<file path="src/rtl/map_scroller.sv">
// map_scroller
//   Two-axis scrolling background window. Scroll offsets move once per
//   frame from the current keycode, are shadow-latched when DrawY returns
//   to 0 (so a frame never tears), and every pixel inside the window gets
//   a registered ROM address computed without a multiplier.
//
//   Optional build macro: MAP_SCROLL_WRAP_EN
//     defined   -> horizontal offset wraps modulo MAP_W, and the column
//                  wraps back into the map image
//     undefined -> horizontal offset clamps to MAP_W-WIN_W
//   The vertical offset always clamps to MAP_H-WIN_H.
//
// Ports
//   Clk          system clock (50 MHz)
//   Reset        synchronous, active-high
//   frame_clk    vsync-rate frame clock (edge-detected internally)
//   status       game state; the window shows only at ACTIVE_STATUS
//   keycode      current keycode (KEY_L/KEY_R/KEY_U/KEY_D scroll)
//   DrawX/DrawY  current pixel coordinates
//   is_map       pixel lies inside the map window (1 Clk latency)
//   map_address  ROM address for the pixel (1 Clk latency)
//   scroll_x/y   live scroll offsets
module map_scroller #(
  parameter int          WIN_X0        = 130,
  parameter int          WIN_Y0        = 180,
  parameter int          WIN_W         = 510,
  parameter int          WIN_H         = 120,
  parameter int          MAP_W         = 750,
  parameter int          MAP_H         = 240,
  parameter int          STEP          = 1,
  parameter logic [3:0]  ACTIVE_STATUS = 4'd3,
  parameter logic [7:0]  KEY_L         = 8'h04,
  parameter logic [7:0]  KEY_R         = 8'h07,
  parameter logic [7:0]  KEY_U         = 8'h1A,
  parameter logic [7:0]  KEY_D         = 8'h16,
  parameter int          ADDR_W        = 20
) (
  input  logic              Clk,
  input  logic              Reset,
  input  logic              frame_clk,
  input  logic [3:0]        status,
  input  logic [7:0]        keycode,
  input  logic [9:0]        DrawX,
  input  logic [9:0]        DrawY,
  output logic              is_map,
  output logic [ADDR_W-1:0] map_address,
  output logic [9:0]        scroll_x,
  output logic [9:0]        scroll_y
);

  localparam logic [9:0] STEP_V  = 10'(STEP);
  localparam logic [9:0] MAX_Y_V = 10'(MAP_H - WIN_H);
`ifdef MAP_SCROLL_WRAP_EN
  // scroll_x >= MAP_W-STEP is exactly the case where a right step wraps
  localparam logic [9:0]  WRAP_BACK = 10'(MAP_W - STEP);
  localparam logic [10:0] MAP_W_COL = 11'(MAP_W);
`else
  localparam logic [9:0] MAX_X_V = 10'(MAP_W - WIN_W);
`endif
  localparam logic [9:0] X_LO = 10'(WIN_X0);
  localparam logic [9:0] X_HI = 10'(WIN_X0 + WIN_W);
  localparam logic [9:0] Y_LO = 10'(WIN_Y0);
  localparam logic [9:0] Y_HI = 10'(WIN_Y0 + WIN_H);
  localparam logic [ADDR_W-1:0] ROW_PITCH = ADDR_W'(MAP_W);

  logic              frame_d, fe;
  logic [9:0]        sx_next, sy_next, dy;
  logic              y_down, y_up;
  logic [ADDR_W-1:0] ybase, dy_mul;
  logic [9:0]        prev_y, sx_s;
  logic [ADDR_W-1:0] yb_s, row_base;
  logic              y_changed, in_window;
  logic [10:0]       col_raw, col;

  // d*MAP_W as a constant shift-add: one shifted copy of d per set bit of MAP_W
  function automatic logic [ADDR_W-1:0] times_map_w(input logic [9:0] d);
    logic [ADDR_W-1:0] acc;
    acc = '0;
    for (int i = 0; i < ADDR_W; i++)
      if (ROW_PITCH[i]) acc = acc + (ADDR_W'(d) << i);
    return acc;
  endfunction

  // Next scroll offsets. Clamps compare against the remaining headroom so
  // nothing ever underflows; dy is the delta actually applied to scroll_y.
  always_comb begin
    sx_next = scroll_x;
    sy_next = scroll_y;
    dy      = '0;
    y_down  = 1'b0;
    y_up    = 1'b0;
    if (fe) begin
      if (keycode == KEY_R) begin
`ifdef MAP_SCROLL_WRAP_EN
        sx_next = (scroll_x >= WRAP_BACK) ? scroll_x - WRAP_BACK : scroll_x + STEP_V;
`else
        sx_next = ((MAX_X_V - scroll_x) < STEP_V) ? MAX_X_V : scroll_x + STEP_V;
`endif
      end else if (keycode == KEY_L) begin
`ifdef MAP_SCROLL_WRAP_EN
        sx_next = (scroll_x < STEP_V) ? scroll_x + WRAP_BACK : scroll_x - STEP_V;
`else
        sx_next = (scroll_x < STEP_V) ? 10'd0 : scroll_x - STEP_V;
`endif
      end else if (keycode == KEY_D) begin
        dy      = ((MAX_Y_V - scroll_y) < STEP_V) ? (MAX_Y_V - scroll_y) : STEP_V;
        sy_next = scroll_y + dy;
        y_down  = 1'b1;
      end else if (keycode == KEY_U) begin
        dy      = (scroll_y < STEP_V) ? scroll_y : STEP_V;
        sy_next = scroll_y - dy;
        y_up    = 1'b1;
      end
    end
  end

  assign dy_mul = times_map_w(dy);

  // Frame edge detect and live offsets; ybase stays equal to scroll_y*MAP_W
  always_ff @(posedge Clk) begin
    if (Reset) begin
      frame_d  <= 1'b0;
      fe       <= 1'b0;
      scroll_x <= '0;
      scroll_y <= '0;
      ybase    <= '0;
    end else begin
      frame_d  <= frame_clk;
      fe       <= frame_clk & ~frame_d;
      scroll_x <= sx_next;
      scroll_y <= sy_next;
      if (y_down)
        ybase <= ybase + dy_mul;
      else if (y_up)
        ybase <= ybase - dy_mul;
    end
  end

  assign y_changed = (DrawY != prev_y);
  assign in_window = (DrawX >= X_LO) && (DrawX < X_HI) &&
                     (DrawY >= Y_LO) && (DrawY < Y_HI) &&
                     (status == ACTIVE_STATUS);

  // Column inside the map image for the current pixel
  always_comb begin
    col_raw = {1'b0, DrawX - X_LO} + {1'b0, sx_s};
`ifdef MAP_SCROLL_WRAP_EN
    col = (col_raw >= MAP_W_COL) ? col_raw - MAP_W_COL : col_raw;
`else
    col = col_raw;
`endif
  end

  // Shadow latch at frame start, row base stepping, and the output register.
  // On the first Clk of a new row the output still sees the old row_base;
  // the second Clk of the pixel carries the correct address.
  always_ff @(posedge Clk) begin
    if (Reset) begin
      prev_y      <= '0;
      sx_s        <= '0;
      yb_s        <= '0;
      row_base    <= '0;
      is_map      <= 1'b0;
      map_address <= '0;
    end else begin
      prev_y <= DrawY;
      if (y_changed && (DrawY == 10'd0)) begin
        sx_s <= scroll_x;
        yb_s <= ybase;
      end
      if (y_changed && (DrawY == Y_LO))
        row_base <= yb_s;
      else if (y_changed && (DrawY > Y_LO) && (DrawY < Y_HI))
        row_base <= row_base + ROW_PITCH;
      if (in_window) begin
        is_map      <= 1'b1;
        map_address <= row_base + ADDR_W'(col);
      end else begin
        is_map      <= 1'b0;
        map_address <= '0;
      end
    end
  end

endmodule

</file>
<file path="config.mk">
export PLATFORM = asap7
export DESIGN_NAME = map_scroller
export DESIGN_NICKNAME = d
export VERILOG_FILES = /design/src/rtl/map_scroller.sv
export SDC_FILE = /design/constraint.sdc
export NUM_CORES = 1
export LEC_CHECK = 0
export BUFFER_PORTS_ARGS = -buffer_cell BUFx2_ASAP7_75t_R
export CAP_MARGIN = 15
export CORE_ASPECT_RATIO = 0.6
export CORE_MARGIN = 1
export CORE_UTILIZATION = 45
export CORNER = TC
export CTS_CLUSTER_SIZE = 8
export DETAILED_ROUTE_END_ITERATION = 7
export GPL_TIMING_DRIVEN = 0
export PLACE_DENSITY = 0.71
export SYNTH_ARGS = -nofsm -noshare
export SYNTH_HDL_FRONTEND = slang
export SYNTH_SLANG_ARGS = --single-unit
</file>
<file path="constraint.sdc">
# times in ps, capacitances in fF
create_clock -name Clk -period 903 [get_ports Clk]
set_input_delay 180.6 -clock Clk [delete_from_list [all_inputs] [get_ports Clk]]
set_output_delay 180.6 -clock Clk [all_outputs]
set_load 5 [all_outputs]
</file>
<file path="asap7_excerpts/config.mk">
# Some lines of asap7/config.mk
# A value set with ?= is a default, which the design's own settings replace.
export DONT_USE_CELLS          = *x1p*_ASAP7* *xp*_ASAP7*
export DONT_USE_CELLS          += SDF* ICG*
export PLACE_DENSITY ?= 0.60
export MIN_ROUTING_LAYER       ?= M2
export MIN_CLK_ROUTING_LAYER   ?= M4
export MAX_ROUTING_LAYER       ?= M7
</file>
<file path="asap7_excerpts/tech.lef">
# Some lines of asap7/lef/asap7_tech_1x_201209.lef
LAYER M1
  TYPE ROUTING ;
  DIRECTION VERTICAL ;
  PITCH 0.036 ;
  WIDTH 0.018 ;
END M1
LAYER M2
  TYPE ROUTING ;
  DIRECTION HORIZONTAL ;
  WIDTH 0.018 ;
  PITCH 0.045 0.036 ;
END M2
LAYER M3
  TYPE ROUTING ;
  DIRECTION VERTICAL ;
  PITCH 0.036 ;
  WIDTH 0.018 ;
END M3
LAYER M4
  TYPE ROUTING ;
  DIRECTION HORIZONTAL ;
  PITCH 0.048 ;
  WIDTH 0.024 ;
END M4
LAYER M5
  TYPE ROUTING ;
  DIRECTION VERTICAL ;
  PITCH 0.048 ;
  WIDTH 0.024 ;
END M5
LAYER M6
  TYPE ROUTING ;
  DIRECTION HORIZONTAL ;
  PITCH 0.064 ;
  WIDTH 0.032 ;
END M6
LAYER M7
  TYPE ROUTING ;
  DIRECTION VERTICAL ;
  PITCH 0.064 ;
  WIDTH 0.032 ;
  TYPE ROUTING ;
  DIRECTION VERTICAL ;
END M7
# Some lines of asap7/lef/asap7sc7p5t_28_R_1x_220121a.lef
SITE asap7sc7p5t
  CLASS CORE ;
  SIZE 0.054 BY 0.270 ;
END asap7sc7p5t
</file>
<file path="asap7_excerpts/setRC.tcl">
# Some lines of asap7/setRC.tcl
# kohm/um and fF/um, for estimates until the routed wires are extracted.
set_layer_rc -layer M2 -resistance 4.62311E-02 -capacitance 1.84542E-01
set_layer_rc -layer M3 -resistance 3.63251E-02 -capacitance 1.53955E-01
set_layer_rc -layer M4 -resistance 2.03083E-02 -capacitance 1.89434E-01
set_layer_rc -layer M5 -resistance 1.93005E-02 -capacitance 1.71593E-01
set_layer_rc -layer M6 -resistance 1.18619E-02 -capacitance 1.76146E-01
set_layer_rc -layer M7 -resistance 1.25311E-02 -capacitance 1.47030E-01
set_wire_rc -signal -resistance 3.23151E-02 -capacitance 1.73323E-01
set_wire_rc -clock -resistance 5.13971E-02 -capacitance 1.44549E-01
</file>
<file path="asap7_excerpts/cells.lib">
/* Excerpt of the cell library that the flow read, with its values unchanged. Cells: for some kinds
   of gate, the type with the most instances after synthesis of the first run. Some cells of the
   worst setup path after layout of the first run are included. Delay tables are given for some arcs
   of that path, cut to the rows and columns near its slews and loads. Of an arc's conditions, only
   those that set its delay on the path are kept. All files have the units and conditions of the
   first. Other cells, attributes and tables are omitted. */
/* asap7/lib/NLDM/asap7sc7p5t_AO_RVT_TT_nldm_211120.lib.gz */
library (asap7sc7p5t_AO_RVT_TT_nldm_211120) {
  delay_model : table_lookup;
  capacitive_load_unit (1,ff);
  leakage_power_unit : "1pW";
  time_unit : "1ps";
  voltage_unit : "1V";
  nom_temperature : 25;
  nom_voltage : 0.7;
  operating_conditions (PVT_0P7V_25C) {
    process : 1;
    temperature : 25;
    voltage : 0.7;
  }
  lu_table_template (delay_template_7x7_x1) {
    variable_1 : input_net_transition;
    variable_2 : total_output_net_capacitance;
  }
  cell (AO21x1_ASAP7_75t_R) {
    area : 0.08748;
    leakage_power () {
      value : 121.333;
    }
    pin (Y) {
      direction : output;
      function : "(A1 * A2) + (B)";
      max_capacitance : 46.08;
    }
    pin (A1) {
      direction : input;
      capacitance : 0.556025;
      rise_capacitance : 0.556025;
      fall_capacitance : 0.547479;
    }
    pin (A2) {
      direction : input;
      capacitance : 0.57002;
      rise_capacitance : 0.57002;
      fall_capacitance : 0.56961;
    }
    pin (B) {
      direction : input;
      capacitance : 0.570737;
      rise_capacitance : 0.56451;
      fall_capacitance : 0.570737;
    }
  }
  cell (AOI22x1_ASAP7_75t_R) {
    area : 0.1458;
    pin (Y) {
      direction : output;
      function : "(!A1 * !B1) + (!A1 * !B2) + (!A2 * !B1) + (!A2 * !B2)";
      max_capacitance : 46.08;
      timing () {
        related_pin : "A2";
        timing_sense : negative_unate;
        timing_type : combinational;
        when : "(A1 * !B1 * B2)";
        cell_fall (delay_template_7x7_x1) {
          index_1 ("5, 10, 20");
          index_2 ("2.88, 5.76");
          values ( \
            "14.4667, 22.8146", \
            "16.0392, 24.4805", \
            "19.2558, 27.586" \
          );
        }
      }
    }
    pin (A1) {
      direction : input;
      capacitance : 1.07125;
      rise_capacitance : 1.07125;
      fall_capacitance : 1.05369;
    }
    pin (A2) {
      direction : input;
      capacitance : 1.20547;
      rise_capacitance : 1.20541;
      fall_capacitance : 1.20547;
    }
    pin (B1) {
      direction : input;
      capacitance : 0.977455;
      rise_capacitance : 0.977455;
      fall_capacitance : 0.976512;
    }
    pin (B2) {
      direction : input;
      capacitance : 1.12135;
      rise_capacitance : 1.10734;
      fall_capacitance : 1.12135;
    }
  }
}
/* asap7/lib/NLDM/asap7sc7p5t_INVBUF_RVT_TT_nldm_220122.lib.gz */
library (asap7sc7p5t_INVBUF_RVT_TT_nldm_211120) {
  lu_table_template (delay_template_7x7_x1) {
    variable_1 : input_net_transition;
    variable_2 : total_output_net_capacitance;
  }
  cell (BUFx2_ASAP7_75t_R) {
    area : 0.0729;
    pin (Y) {
      direction : output;
      function : "A";
      max_capacitance : 92.16;
      timing () {
        related_pin : "A";
        timing_sense : positive_unate;
        timing_type : combinational;
        cell_fall (delay_template_7x7_x1) {
          index_1 ("5, 10");
          index_2 ("2.88, 5.76");
          values ( \
            "21.5177, 26.7805", \
            "23.2247, 28.4881" \
          );
        }
      }
    }
    pin (A) {
      direction : input;
      capacitance : 0.534279;
      rise_capacitance : 0.534279;
      fall_capacitance : 0.53423;
    }
  }
  cell (INVx1_ASAP7_75t_R) {
    area : 0.04374;
    leakage_power () {
      value : 51.1588;
    }
    pin (Y) {
      direction : output;
      function : "!A";
      max_capacitance : 46.08;
    }
    pin (A) {
      direction : input;
      capacitance : 0.619928;
      rise_capacitance : 0.619928;
      fall_capacitance : 0.619647;
    }
  }
}
/* asap7/lib/NLDM/asap7sc7p5t_SEQ_RVT_TT_nldm_220123.lib */
library (asap7sc7p5t_SEQ_RVT_TT_nldm_220123) {
  cell (DFFHQNx1_ASAP7_75t_R) {
    area : 0.2916;
    leakage_power () {
      value : 229.737;
    }
    pin (QN) {
      direction : output;
      function : "IQN";
      max_capacitance : 46.08;
    }
    pin (CLK) {
      direction : input;
      capacitance : 0.474736;
      rise_capacitance : 0.474467;
      fall_capacitance : 0.474736;
    }
    pin (D) {
      direction : input;
      capacitance : 0.558822;
      rise_capacitance : 0.558822;
      fall_capacitance : 0.555706;
    }
    ff (IQN,IQNN) {
      clocked_on : "CLK";
      next_state : "!D";
    }
  }
}
/* asap7/lib/NLDM/asap7sc7p5t_SIMPLE_RVT_TT_nldm_211120.lib.gz */
library (asap7sc7p5t_SIMPLE_RVT_TT_nldm_211120) {
  lu_table_template (delay_template_7x7_x1) {
    variable_1 : input_net_transition;
    variable_2 : total_output_net_capacitance;
  }
  cell (AND2x2_ASAP7_75t_R) {
    area : 0.08748;
    leakage_power () {
      value : 149.786;
    }
    pin (Y) {
      direction : output;
      function : "(A * B)";
      max_capacitance : 92.16;
      timing () {
        related_pin : "B";
        timing_sense : positive_unate;
        timing_type : combinational;
        cell_rise (delay_template_7x7_x1) {
          index_1 ("5, 10");
          index_2 ("1.44, 2.88");
          values ( \
            "19.3874, 22.9997", \
            "21.042, 24.6474" \
          );
        }
      }
    }
    pin (A) {
      direction : input;
      capacitance : 0.483326;
      rise_capacitance : 0.483326;
      fall_capacitance : 0.470103;
    }
    pin (B) {
      direction : input;
      capacitance : 0.526322;
      rise_capacitance : 0.526025;
      fall_capacitance : 0.526322;
    }
  }
  cell (NOR2x1_ASAP7_75t_R) {
    area : 0.08748;
    pin (Y) {
      direction : output;
      function : "(!A * !B)";
      max_capacitance : 46.08;
      timing () {
        related_pin : "B";
        timing_sense : negative_unate;
        timing_type : combinational;
        cell_rise (delay_template_7x7_x1) {
          index_1 ("5, 10, 20, 40");
          index_2 ("1.44, 2.88, 5.76");
          values ( \
            "11.1629, 16.8677, 28.0452", \
            "12.7294, 18.3724, 29.6078", \
            "15.8252, 21.623, 32.8967", \
            "20.4139, 27.8606, 39.4473" \
          );
        }
      }
    }
    pin (A) {
      direction : input;
      capacitance : 1.00136;
      rise_capacitance : 0.963743;
      fall_capacitance : 1.00136;
    }
    pin (B) {
      direction : input;
      capacitance : 1.01718;
      rise_capacitance : 1.01718;
      fall_capacitance : 1.01471;
    }
  }
  cell (OR2x2_ASAP7_75t_R) {
    area : 0.08748;
    pin (Y) {
      direction : output;
      function : "(A) + (B)";
      max_capacitance : 92.16;
      timing () {
        related_pin : "B";
        timing_sense : positive_unate;
        timing_type : combinational;
        cell_rise (delay_template_7x7_x1) {
          index_1 ("80, 160, 320");
          index_2 ("1.44, 2.88");
          values ( \
            "36.1369, 39.7059", \
            "46.4171, 50.254", \
            "60.1183, 64.5641" \
          );
        }
      }
    }
    pin (A) {
      direction : input;
      capacitance : 0.506717;
      rise_capacitance : 0.495458;
      fall_capacitance : 0.506717;
    }
    pin (B) {
      direction : input;
      capacitance : 0.520764;
      rise_capacitance : 0.520764;
      fall_capacitance : 0.519559;
    }
  }
  cell (XNOR2x2_ASAP7_75t_R) {
    area : 0.16038;
    pin (Y) {
      direction : output;
      function : "(A * B) + (!A * !B)";
      max_capacitance : 92.16;
      timing () {
        related_pin : "B";
        timing_sense : negative_unate;
        timing_type : combinational;
        when : "!A";
        cell_fall (delay_template_7x7_x1) {
          index_1 ("20, 40");
          index_2 ("1.44, 2.88");
          values ( \
            "38.2382, 41.883", \
            "42.1618, 45.8018" \
          );
        }
      }
    }
    pin (A) {
      direction : input;
      capacitance : 0.972655;
      rise_capacitance : 0.968393;
      fall_capacitance : 0.972655;
    }
    pin (B) {
      direction : input;
      capacitance : 0.940348;
      rise_capacitance : 0.940348;
      fall_capacitance : 0.83577;
    }
  }
}
</file>
**Yosys cells after proc, flatten, opt, wreduce, memory -nomap -nowiden**

Cells that the tools add are included.

- Add/sub/neg operators: 18
- Magnitude comparators: 9
- Eq/ne operators: 7
- Multiplexer cells: 27
- Bitwise logic cells: 5
- Reductions and logical operators: 16

Operators with widths:

| cell | number |
|---|---|
| 10-bit two-way mux | 13 |
| 20-bit two-way mux | 4 |
| 10-bit by 1-bit less-than comparator with 1-bit output, second input constant | 4 |
| 18-bit by 19-bit adder with 20-bit output | 1 |
| 20-bit by 10-bit adder with 20-bit output, second input constant | 1 |
| 20-bit by 11-bit adder with 20-bit output | 1 |
| 20-bit adder | 1 |
| 10-bit by 8-bit greater-or-equal comparator with 1-bit output, second input constant | 2 |
| 20-bit subtractor | 1 |
| 17-bit by 17-bit adder with 18-bit output | 1 |
| 16-bit by 16-bit adder with 17-bit output | 1 |
| 14-bit by 15-bit adder with 16-bit output | 1 |
| 8-bit by 3-bit equality test with 1-bit output, second input constant | 2 |
| 8-bit by 5-bit equality test with 1-bit output, second input constant | 2 |
| 13-bit by 13-bit adder with 14-bit output | 1 |
| 11-bit by 12-bit adder with 13-bit output | 1 |
| 10-bit by 10-bit adder with 11-bit output | 1 |
| 10-bit by 1-bit adder with 10-bit output, second input constant | 1 |
| 10-bit adder | 1 |
| 10-bit by 8-bit equality test with 1-bit output, second input constant | 1 |
| 10-bit by 8-bit > comparator with 1-bit output, second input constant | 1 |
| 10-bit logical NOT | 1 |
| 10-bit less-than comparator, second input constant | 1 |
| 10-bit by 9-bit less-than comparator with 1-bit output, second input constant | 1 |
| 15 further kinds | 37 |

- Flip-flop bits (word level): 123
- Logic and storage cells: 93

**Depth between registers and ports, before layout**

Gate-level depths: netlist of the first run.

- Depth in word-level cells: 16
- Depth in mapped cells: 14

**Worst setup path after synthesis of the first run**

Ideal clock, no wire load.

- Path kind: input port to flip-flop
- Start point: in DrawX[3]
- End point: reg map_address[17]
- Library setup time: 17.2 ps
- Arrival: 664.5 ps
- Path slack: 221.3 ps
- Stages on the path: 14
- Path buffers: 0
- Path through: OR3x1 OR3x1 OR2x2 AND2x2 NOR2x1 XNOR2x2 FAx1 OR2x2 OA211x2 AOI22x1 OR4x1 OR3x1 XOR2x2 AND2x2

- Longest elaborated chain between the ends: 7
- Elaborated cells between the ends (all ways): 11
- Those cells by class: add/sub: 3; order compare: 2; bitwise: 1; reduce/logical: 5

Ends and longest elaborated chain:

| item | line | text |
|---|---|---|
| start: declaration | 43 | `input logic [9:0] DrawX,` |
| parallel branches: the longest is 7 deep, another holds 20-bit by 11-bit adder with 20-bit output | -- |  |
| end signal: assignment | 177 | `map_address <= row_base + ADDR_W'(col);` |
| end: declaration | 46 | `output logic [ADDR_W-1:0] map_address,` |

Parallel ways; which one is timed is not known.
A chain may end at the register's enable or synchronous reset.

**Worst setup path in the final report of the first run**

- Start point: in DrawX[1]
- End point: reg map_address[17]

The elaborated chain is that of the path after synthesis.

**Use of the excerpt's cells after synthesis of the first run**

Instances and area:

| library cell | number | total area (sq um) |
|---|---|---|
| DFFHQNx1 | 120 | 34.992 |
| INVx1 | 114 | 4.986 |
| AND2x2 | 70 | 6.124 |
| AO21x1 | 61 | 5.336 |
| XNOR2x2 | 47 | 7.538 |
| BUFx2 | 40 | 2.916 |
| NOR2x1 | 31 | 2.712 |
| OR2x2 | 19 | 1.662 |
| AOI22x1 | 4 | 0.583 |
| other types (38) | 428 | 49.295 |
| all cells | 934 | 116.144 |

**Slew, load and delay along the final worst setup path of the first run**

Extracted parasitics: loads include the wires, and delays are computed at the effective capacitance, not at the whole load.

- Path kind: input port to flip-flop
- Arrival at the input port: 180.6 ps

Arc by arc:

| library cell | pins | transitions | wire delay to the input (ps) | input transition (ps) | fanout | load (fF) | cell delay (ps) |
|---|---|---|---|---|---|---|---|
| BUFx2 | A -> Y | fall -> fall | 0.0 | 0.1 | 4 | 4.49 | 22.6 |
| OR3x1 | B -> Y | fall -> fall | 0.4 | 20.6 | 4 | 3.48 | 42.5 |
| OR3x1 | C -> Y | fall -> fall | 0.5 | 31.4 | 3 | 2.20 | 39.9 |
| OR2x2 | B -> Y | fall -> fall | 0.2 | 22.6 | 2 | 1.54 | 28.3 |
| AND2x2 | B -> Y | fall -> fall | 0.1 | 11.6 | 2 | 2.09 | 22.7 |
| NOR2x1 | B -> Y | fall -> rise | 0.1 | 12.3 | 2 | 2.12 | 16.1 |
| XNOR2x2 | B -> Y | rise -> fall | 0.1 | 23.5 | 1 | 1.58 | 39.2 |
| FAx1 | CI -> SN | fall -> rise | 0.1 | 12.4 | 4 | 3.14 | 79.2 |
| OR2x2 | B -> Y | rise -> rise | 0.2 | 99.0 | 2 | 1.69 | 39.2 |
| OA211x2 | B -> Y | rise -> rise | 0.1 | 14.7 | 1 | 1.36 | 29.0 |
| AOI22x1 | A2 -> Y | rise -> fall | 0.1 | 15.7 | 5 | 4.27 | 21.7 |
| OR4x1 | D -> Y | fall -> fall | 0.4 | 39.0 | 5 | 4.28 | 58.4 |
| OR3x1 | C -> Y | fall -> fall | 0.8 | 40.6 | 2 | 1.72 | 39.6 |
| XOR2x2 | B -> Y | fall -> rise | 0.2 | 19.9 | 1 | 0.54 | 35.3 |
| AND2x2 | B -> Y | rise -> rise | 0.0 | 9.0 | 1 | 0.61 | 18.6 |

- Arrival: 716.4 ps
- Data required time: 970.1 ps
- Path slack: 253.7 ps

==> results by group, run 1 <==
Pwr
  • Maximum VDD drop: 1.703 mV
  • Lkg Pwr: 134.4 nW
  • Pwr Total: 0.0004031 W
  • Pwr per Cell Area: 3093 nW/um^2

Critical path
  • Worst Setup End Kind: flip-flop
  • Crit path capture: map_address[17]
  • CP cell instances: BUFx2, OR3x1, OR3x1, OR2x2, AND2x2, NOR2x1, XNOR2x2, FAx1, OR2x2, OA211x2, AOI22x1, OR4x1, OR3x1, XOR2x2, AND2x2
  • CP Data Required Time: 970 ps
  • CP Data Arrival Time: 716 ps
  • Worst Setup Path Type: primary input to flip-flop
  • Critical path peak fanout: 5
  • Startpoint class of the critical path: primary input
  • Most common cell on crit path: OR3x1
  • Slowest cell on the critical path: FAx1
  • Worst R2R Path Depth: 12
  • Crit path largest cell delay: 79 ps
  • Worst R2R End: map_address[17]
  • FF-to-FF Start: row_base[2]
  • R2R Setup Slk: 366 ps
  • Worst setup path startpoint: DrawX[1]

Clock network
  • Worst-Skew Late Latency: 85 ps
  • TritonCTS clock tree: done
  • Clock sinks: 120
  • Number of setup buffers added after CTS: 0
  • H-tree levels: 4
  • Bufs on Longest Clock Path: 2
  • Cts repair resizes: 0
  • CTS Root Cell: BUFx4
  • Num CTS Buffers: 17
  • Hold_buf cts: 0
  • Clock transition at path regs: 15 ps

Placed design
  • Detail Placement HPWL: 1932 um
  • Final Wtd Congestion: 0.5649
  • # port buffers: 74

STA
  • RSZ-0062 raised after global routing: no
  • Max Slew Vio Count: 0
  • Hold Fails Final Rpt: 0
  • Final Setup Violations: 0
  • Final period util: 71.91%
  • Total negative setup slack: 0 ps
  • Relative slew slack: 54.94%
  • Max Clk Rate: 1540 MHz
  • Clk_skew: 5.580 ps
  • Actual slew at the worst max-slew pin: 144.2 ps
  • Fin crit period: 649.3 ps

Layout
  • Area growth syn-to-layout: 12.22%
  • FF/Latch Area: 34.99 um^2
  • Diodes inserted: 0
  • Nets: 1076
  • Fill count: 1250
  • Share of layout cells above drive strength 1: 40.81%
  • Multi-input combinational cell area: 71.84 um^2

Routing
  • Initial DRC count: 249
  • Vias/cell: 7.841
  • DR pass1 iterations: 3
  • Antenna Nets Post-Route: 0
  • DR WL/cell: 2.218 um
  • # DRC: 0
  • DRT Wirelength: 2504 um
  • Via count: 8852

Yosys
  • Post-synth top flop: DFFHQNx1
  • Most frequent cell after synthesis: DFFHQNx1
  • Yosys reg bits: 120
  • Mapped Cells: 934
  • Ranking of synthesized cells by area: DFFHQNx1, XNOR2x2, AND2x2
  • Syn Std Cell Area: 116.1 um^2
  • Part of the Yosys area used for sequential elements: 30.13%
  • Mapped Avg Cell Area: 0.1244 um^2
  • Post-synth top cells: DFFHQNx1, INVx1, AND2x2, AO21x1, NAND2x1
  • Top-area cell type share of the netlist area: 30.13%
  • Post-Syn Nets: 983
  • Ys async rst share: 0%
  • Yosys cell types: 47
  • Area leader, netlist: DFFHQNx1
  • Yosys synthesis warning count: 1

Hold path
  • Worst Hold Class: flip-flop to flip-flop

Global route
  • Vias in the first global route: 7679
  • GRT Total Usage: 9.512%
  • First-pass GRT wire length: 3939 um
  • GRT Residual Overflow: 0
  • Largest net degree at the start of global routing: 17

Floorplanning
  • Die Height: 14.44 um
  • Cell Rows: 45
  • I/O Pins: 76
  • Initial core utilization: 46.22%
  • Die width: 22.74 um
  • DIE AREA: 328.5 um^2
  • Core region area: 251.3 um^2

Status
  • Status: completed

Job
  • Max_cap viols: 0
placed cells by master, fill, tap and decap left out, types with 3 or more instances in the layout:
cell type and instances:
FAx1 14, AO21x1 61, AO32x1 13, AND4x1 17
AO31x2 3, BUFx10 20, XOR2x2 21, OR3x1 46
BUFx6f 3, AO221x1 14, AOI21x1 13, BUFx2 114
OR5x1 5, NOR2x1 31, AND5x1 6, NOR3x1 4
NAND3x1 3, MAJx2 11, AND2x2 70, DFFHQNx1 120
OA22x2 5, AO22x1 8, OAI21x1 25, INVx1 114
AND3x1 33, BUFx24 3, BUFx4f 6, INVx3 3
OR2x2 19, OA211x2 49, NAND2x1 60, AOI22x1 4
AOI211x1 3, OA21x2 32, OR4x1 18, XNOR2x2 47
routing by layer:
layer	track usage [%]	up-vias	routed length (um)
M4	3.368	71	324
M7	0	-	0
M2	26.85	4782	1142
M3	14.54	610	984
M5	2.359	0	53
M1	-	3389	-
M6	0	0	0
worst min path at each step:
| stage | startpoint | to | slack [ps] | cells past startpoint |
|---|---|---|---|---|
| after detailed placement | frame_d | fe | 49 | 1 |
| after global placement | frame_d | fe | 49 | 1 |
| final | frame_d | fe | 49 | 1 |
| after floorplan | frame_d | fe | 48 | 1 |
| after CTS | frame_d | fe | 49 | 1 |
| after global routing | frame_d | fe | 51 | 1 |
sequential cells by signal, indices dropped and copies added, names as in the netlist:
name and count:
prev_y 10, ybase 19, fe 1, scroll_x 10, scroll_y 10, yb_s 19
map_address 20, frame_d 1, is_map 1, row_base 19, sx_s 10
through the flow:
stage               cells  worst slack [ps]  util (%)  area [um^2]  hold WS, ps
floorplan             934             221.3         -        116.1        48.34
global placement     1098             174.8     49.41        124.2        49.02
detailed placement   1098             169.9     49.41        124.2        49.36
CTS                  1129             257.6     51.87        130.3        49.44
global route         1129             237.6     51.87        130.3        50.58
finish               1129             253.7     51.87        130.3        49.37
cell type report:
| cell class | count | share of cell area [%] |
|---|---|---|
| tap | 90 | 2.014 |
| timing repair buffer | 74 | 4.139 |
| multi-input combinational | 648 | 55.12 |
| sequential | 120 | 26.85 |
| inverter | 115 | 3.915 |
| buffer | 51 | 3.233 |
| clock inverter | 5 | 0.3356 |
| clock buffer | 26 | 4.396 |
power by group:
part | switching, W | internal [W]
clock | 0.0000708 | 0.000136
sequential | 0.00000160 | 0.000160
combinational | 0.0000171 | 0.0000182
total | 0.0000895 | 0.000314
critical path: cells and delay by family:
kind,cells,cell delay [ps]
compound gates,2,51
xor+xnor,2,75
fa+ha+maj,1,79
buf+inv,1,23
simple gates,9,305
logic make-up (layout without fill, tap and decap cells):
family	after synthesis	in the layout	share of synthesized area [%]
xor gates and xnor gates	68	68	9.390
buffers and inverters	166	271	8.022
adders and majority gates	25	25	3.703
AOI/OAI and AO/OA	239	239	23.71
and+or+nand+nor	316	316	25.04
DFF	120	120	30.13
No activity file was read; power rests on OpenSTA's default activity.
==> run 2, diff against run 1 <==
- PLACE_DENSITY: 0.71 -> 0.73
- clock period: 903 -> 558 ps (I/O delays scaled with it)
==> run 2 against run 1 <==
  * Count of clock-buffer cells in the layout grew 2
  * Flip-flop and latch count is the same
  * Non-clock buffer count increased by 13
  * Clock power increased by 67%
  * Final area grew 1.1%
  * Total power is 65% higher
  * Routed wire length is 0.52% higher
  * Hold slack got worse by 6.9 ps
  * Combinational power increased by 75%
  * Register-to-register slack got worse by 340 ps
  * Setup slack lost 240 ps
  * Global-route usage fell by 0.066 points
  * Largest power group unchanged
==> results by group, run 2 (synthesis gave the netlist of run 1 again) <==
Hold path
  • Cell depth of the worst hold path: 2 (+1)
  • Worst Hold Class: primary input to flip-flop
  • Worst Hold End: fe
  • Worst hold start: frame_clk

Layout
  • Post-route non-filler standard cell count: 1143 (+1.2%)
  • Max reg flops: 20 (unchanged)
  • Fill count: 1330 (+6.4%)
  • Commonest non-fill, non-tap cells in the layout: DFFHQNx1, BUFx2, INVx1
  • Nets: 1089 (+1.2%)
  • Diodes inserted: 0 (unchanged)
  • Final Util: 52.46% (+0.59 points)
  • Share of layout cells above drive strength 1: 41.69% (+0.88 points)
  • Biggest register: map_address
  • Most common cell after layout, fill and taps aside: DFFHQNx1
  • Area growth syn-to-layout: 13.50%

STA
  • RSZ-0062 raised after global routing: no
  • Actual slew at the worst max-slew pin: 147.3 ps (+3.071 ps)
  • Final period util: 98.05%
  • Max Slew Vio Count: 0 (unchanged)
  • Relative slew slack: 53.98% (-0.96 points)
  • Clk_skew: 6.019 ps (+0.4395 ps)
  • Final Setup Violations: 0 (unchanged)
  • Fin crit period: 547.1 ps
  • Max Clk Rate: 1828 MHz
  • Hold Fails Final Rpt: 0 (unchanged)
  • Hold slack: 42.43 ps (-6.933 ps)

Global route
  • GRT Residual Overflow: 0 (unchanged)
  • GRT Total Usage: 9.446% (-0.066 points)
  • Vias in the first global route: 7837 (+2.1%)
  • First-pass GRT wire length: 3966 um (+0.69%)
  • Largest net degree at the start of global routing: 17 (unchanged)

Pwr
  • Pwr per Cell Area: 5061 nW/um^2 (+64%)
  • Switching pwr: 0.0001470 W (+64%)
  • Lkg Pwr: 136.5 nW (+1.6%)
  • Switching share of power: 22.03% (-0.16 points)
  • Combinational share of power: 9.3% (+0.5 points)
  • Pint: 0.0005200 W (+66%)
  • Maximum VDD drop: 2.242 mV (+32%)
  • Clk pwr share: 51.6% (+0.4 points)
  • Reg power frac: 39.1% (-0.9 points)

Critical path
  • Worst R2R End: map_address[17]
  • CP Data Arrival Time: 615 ps (-102 ps)
  • Startpoint class of the critical path: primary input
  • Worst R2R Path Depth: 12 (unchanged)
  • Worst Setup Path Type: primary input to flip-flop
  • R2R Setup Slk: 26 ps (-341 ps)
  • Worst setup path startpoint: DrawX[1]
  • CP Data Required Time: 626 ps (-344 ps)
  • Critical path peak fanout: 5 (unchanged)
  • FF-to-FF Start: row_base[2]
  • Worst Setup End Kind: flip-flop

Floorplanning
  • Die width: 22.74 um (unchanged)
  • Die Height: 14.44 um (unchanged)
  • I/O Pins: 76 (unchanged)
  • Core region area: 251.3 um^2 (unchanged)
  • Cell Rows: 45 (unchanged)
  • Initial core utilization: 46.22% (unchanged)
  • DIE AREA: 328.5 um^2 (unchanged)

Routing
  • Initial DRC count: 266 (+6.8%)
  • DRT Wirelength: 2517 um (+0.52%)
  • Vias/cell: 7.842 (about the same)
  • Antenna Nets Post-Route: 0 (unchanged)
  • DR WL/cell: 2.202 um (-0.71%)
  • Via count: 8963 (+1.3%)
  • # DRC: 0 (unchanged)
  • DR pass1 iterations: 4 (+1)

Placed design
  • Detail Placement HPWL: 1933 um (about the same)
  • Final Wtd Congestion: 0.5681 (+0.57%)
  • Inst Count DP: 1098 (unchanged)
  • # port buffers: 74 (unchanged)

Clock network
  • Num CTS Buffers: 17 (unchanged)
  • TritonCTS clock tree: done
  • CTS Root Cell: BUFx4
  • Clock sinks: 120 (unchanged)
  • Clock transition at path regs: 15 ps (about the same)
  • Cts repair resizes: 0 (unchanged)
  • Worst-Skew Late Latency: 86 ps (about the same)
  • H-tree levels: 4 (unchanged)
  • Bufs on Longest Clock Path: 2 (unchanged)

Job
  • Max_cap viols: 0 (unchanged)

Status
  • Status: completed
==> run 2: power by group through the flow <==
stage	registers, W	logic [W]	clock network [W]
3_5_place_dp	0.000269	0.0000573	0
5_1_grt	0.000261	0.0000645	0.000355
2_1_floorplan	0.000269	0.0000454	0
6_report	0.000261	0.0000618	0.000344
3_3_place_gp	0.000269	0.0000566	0
4_1_cts	0.000261	0.0000594	0.000344
==> run 2: layer usage <==
layer / global-route usage, % / vias up / wire length [um]
M1: - / 3415 / -
M2: 25.96 / 4873 / 1108
M3: 14.77 / 605 / 998
M4: 4.082 / 68 / 356
M5: 1.912 / 2 / 53
M6: 0 / 0 / 0
M7: 0 / - / 0
==> run 2: cell type report <==
| class | count | area (um^2) | share of cell area (%) |
|---|---|---|---|
| Buffer | 51 | 4.214 | 3.197 |
| Clock buffer | 28 | 6.022 | 4.568 |
| Clock inverter | 4 | 0.3791 | 0.2876 |
| Inverter | 115 | 5.103 | 3.871 |
| Multi-Input combinational cell | 648 | 71.95 | 54.58 |
| Sequential cell | 120 | 34.99 | 26.55 |
| Tap cell | 90 | 2.624 | 1.991 |
| Timing Repair Buffer | 87 | 6.532 | 4.955 |
==> run 2: repair_timing <==
item | in CTS | in global routing
setup buffers | 4 | 9
hold buffers | 0 | 0
setup endpoints to repair | 3 | 3
pin swaps | 2 | 8
==> run 2: critical path, cell delays in order <==
cell and delay (ps):
BUFx2 23, OR3x1 43, XOR2x2 42, FAx1 85
OR2x2 40, AO221x1 30, AO221x1 27, AO22x1 36
AOI22x1 27, OR4x1 56, OR3x1 38, XOR2x2 35
AND2x2 19
==> run 2: worst max path at each step <==
stage,to,cells past startpoint
after floorplan,map_address[17],14
after global placement,map_address[17],15
after detailed placement,map_address[17],15
after CTS,map_address[17],13
after global routing,map_address[17],13
final,map_address[17],13
==> run 2: through the flow <==
step / setup WS, ps / instance area (um^2) / TNS (ps) / power (W)
2_1_floorplan: -45.84 / 116.3 / -141.0 / 0.0003141
3_3_place_gp: -97.58 / 124.3 / -663.7 / 0.0003256
3_5_place_dp: -104.2 / 124.3 / -717.2 / 0.0003263
4_1_cts: 2.578 / 131.0 / 0 / 0.0006651
5_1_grt: 0.1399 / 131.8 / 0 / 0.0006802
6_report: 10.88 / 131.8 / 0 / 0.0006671
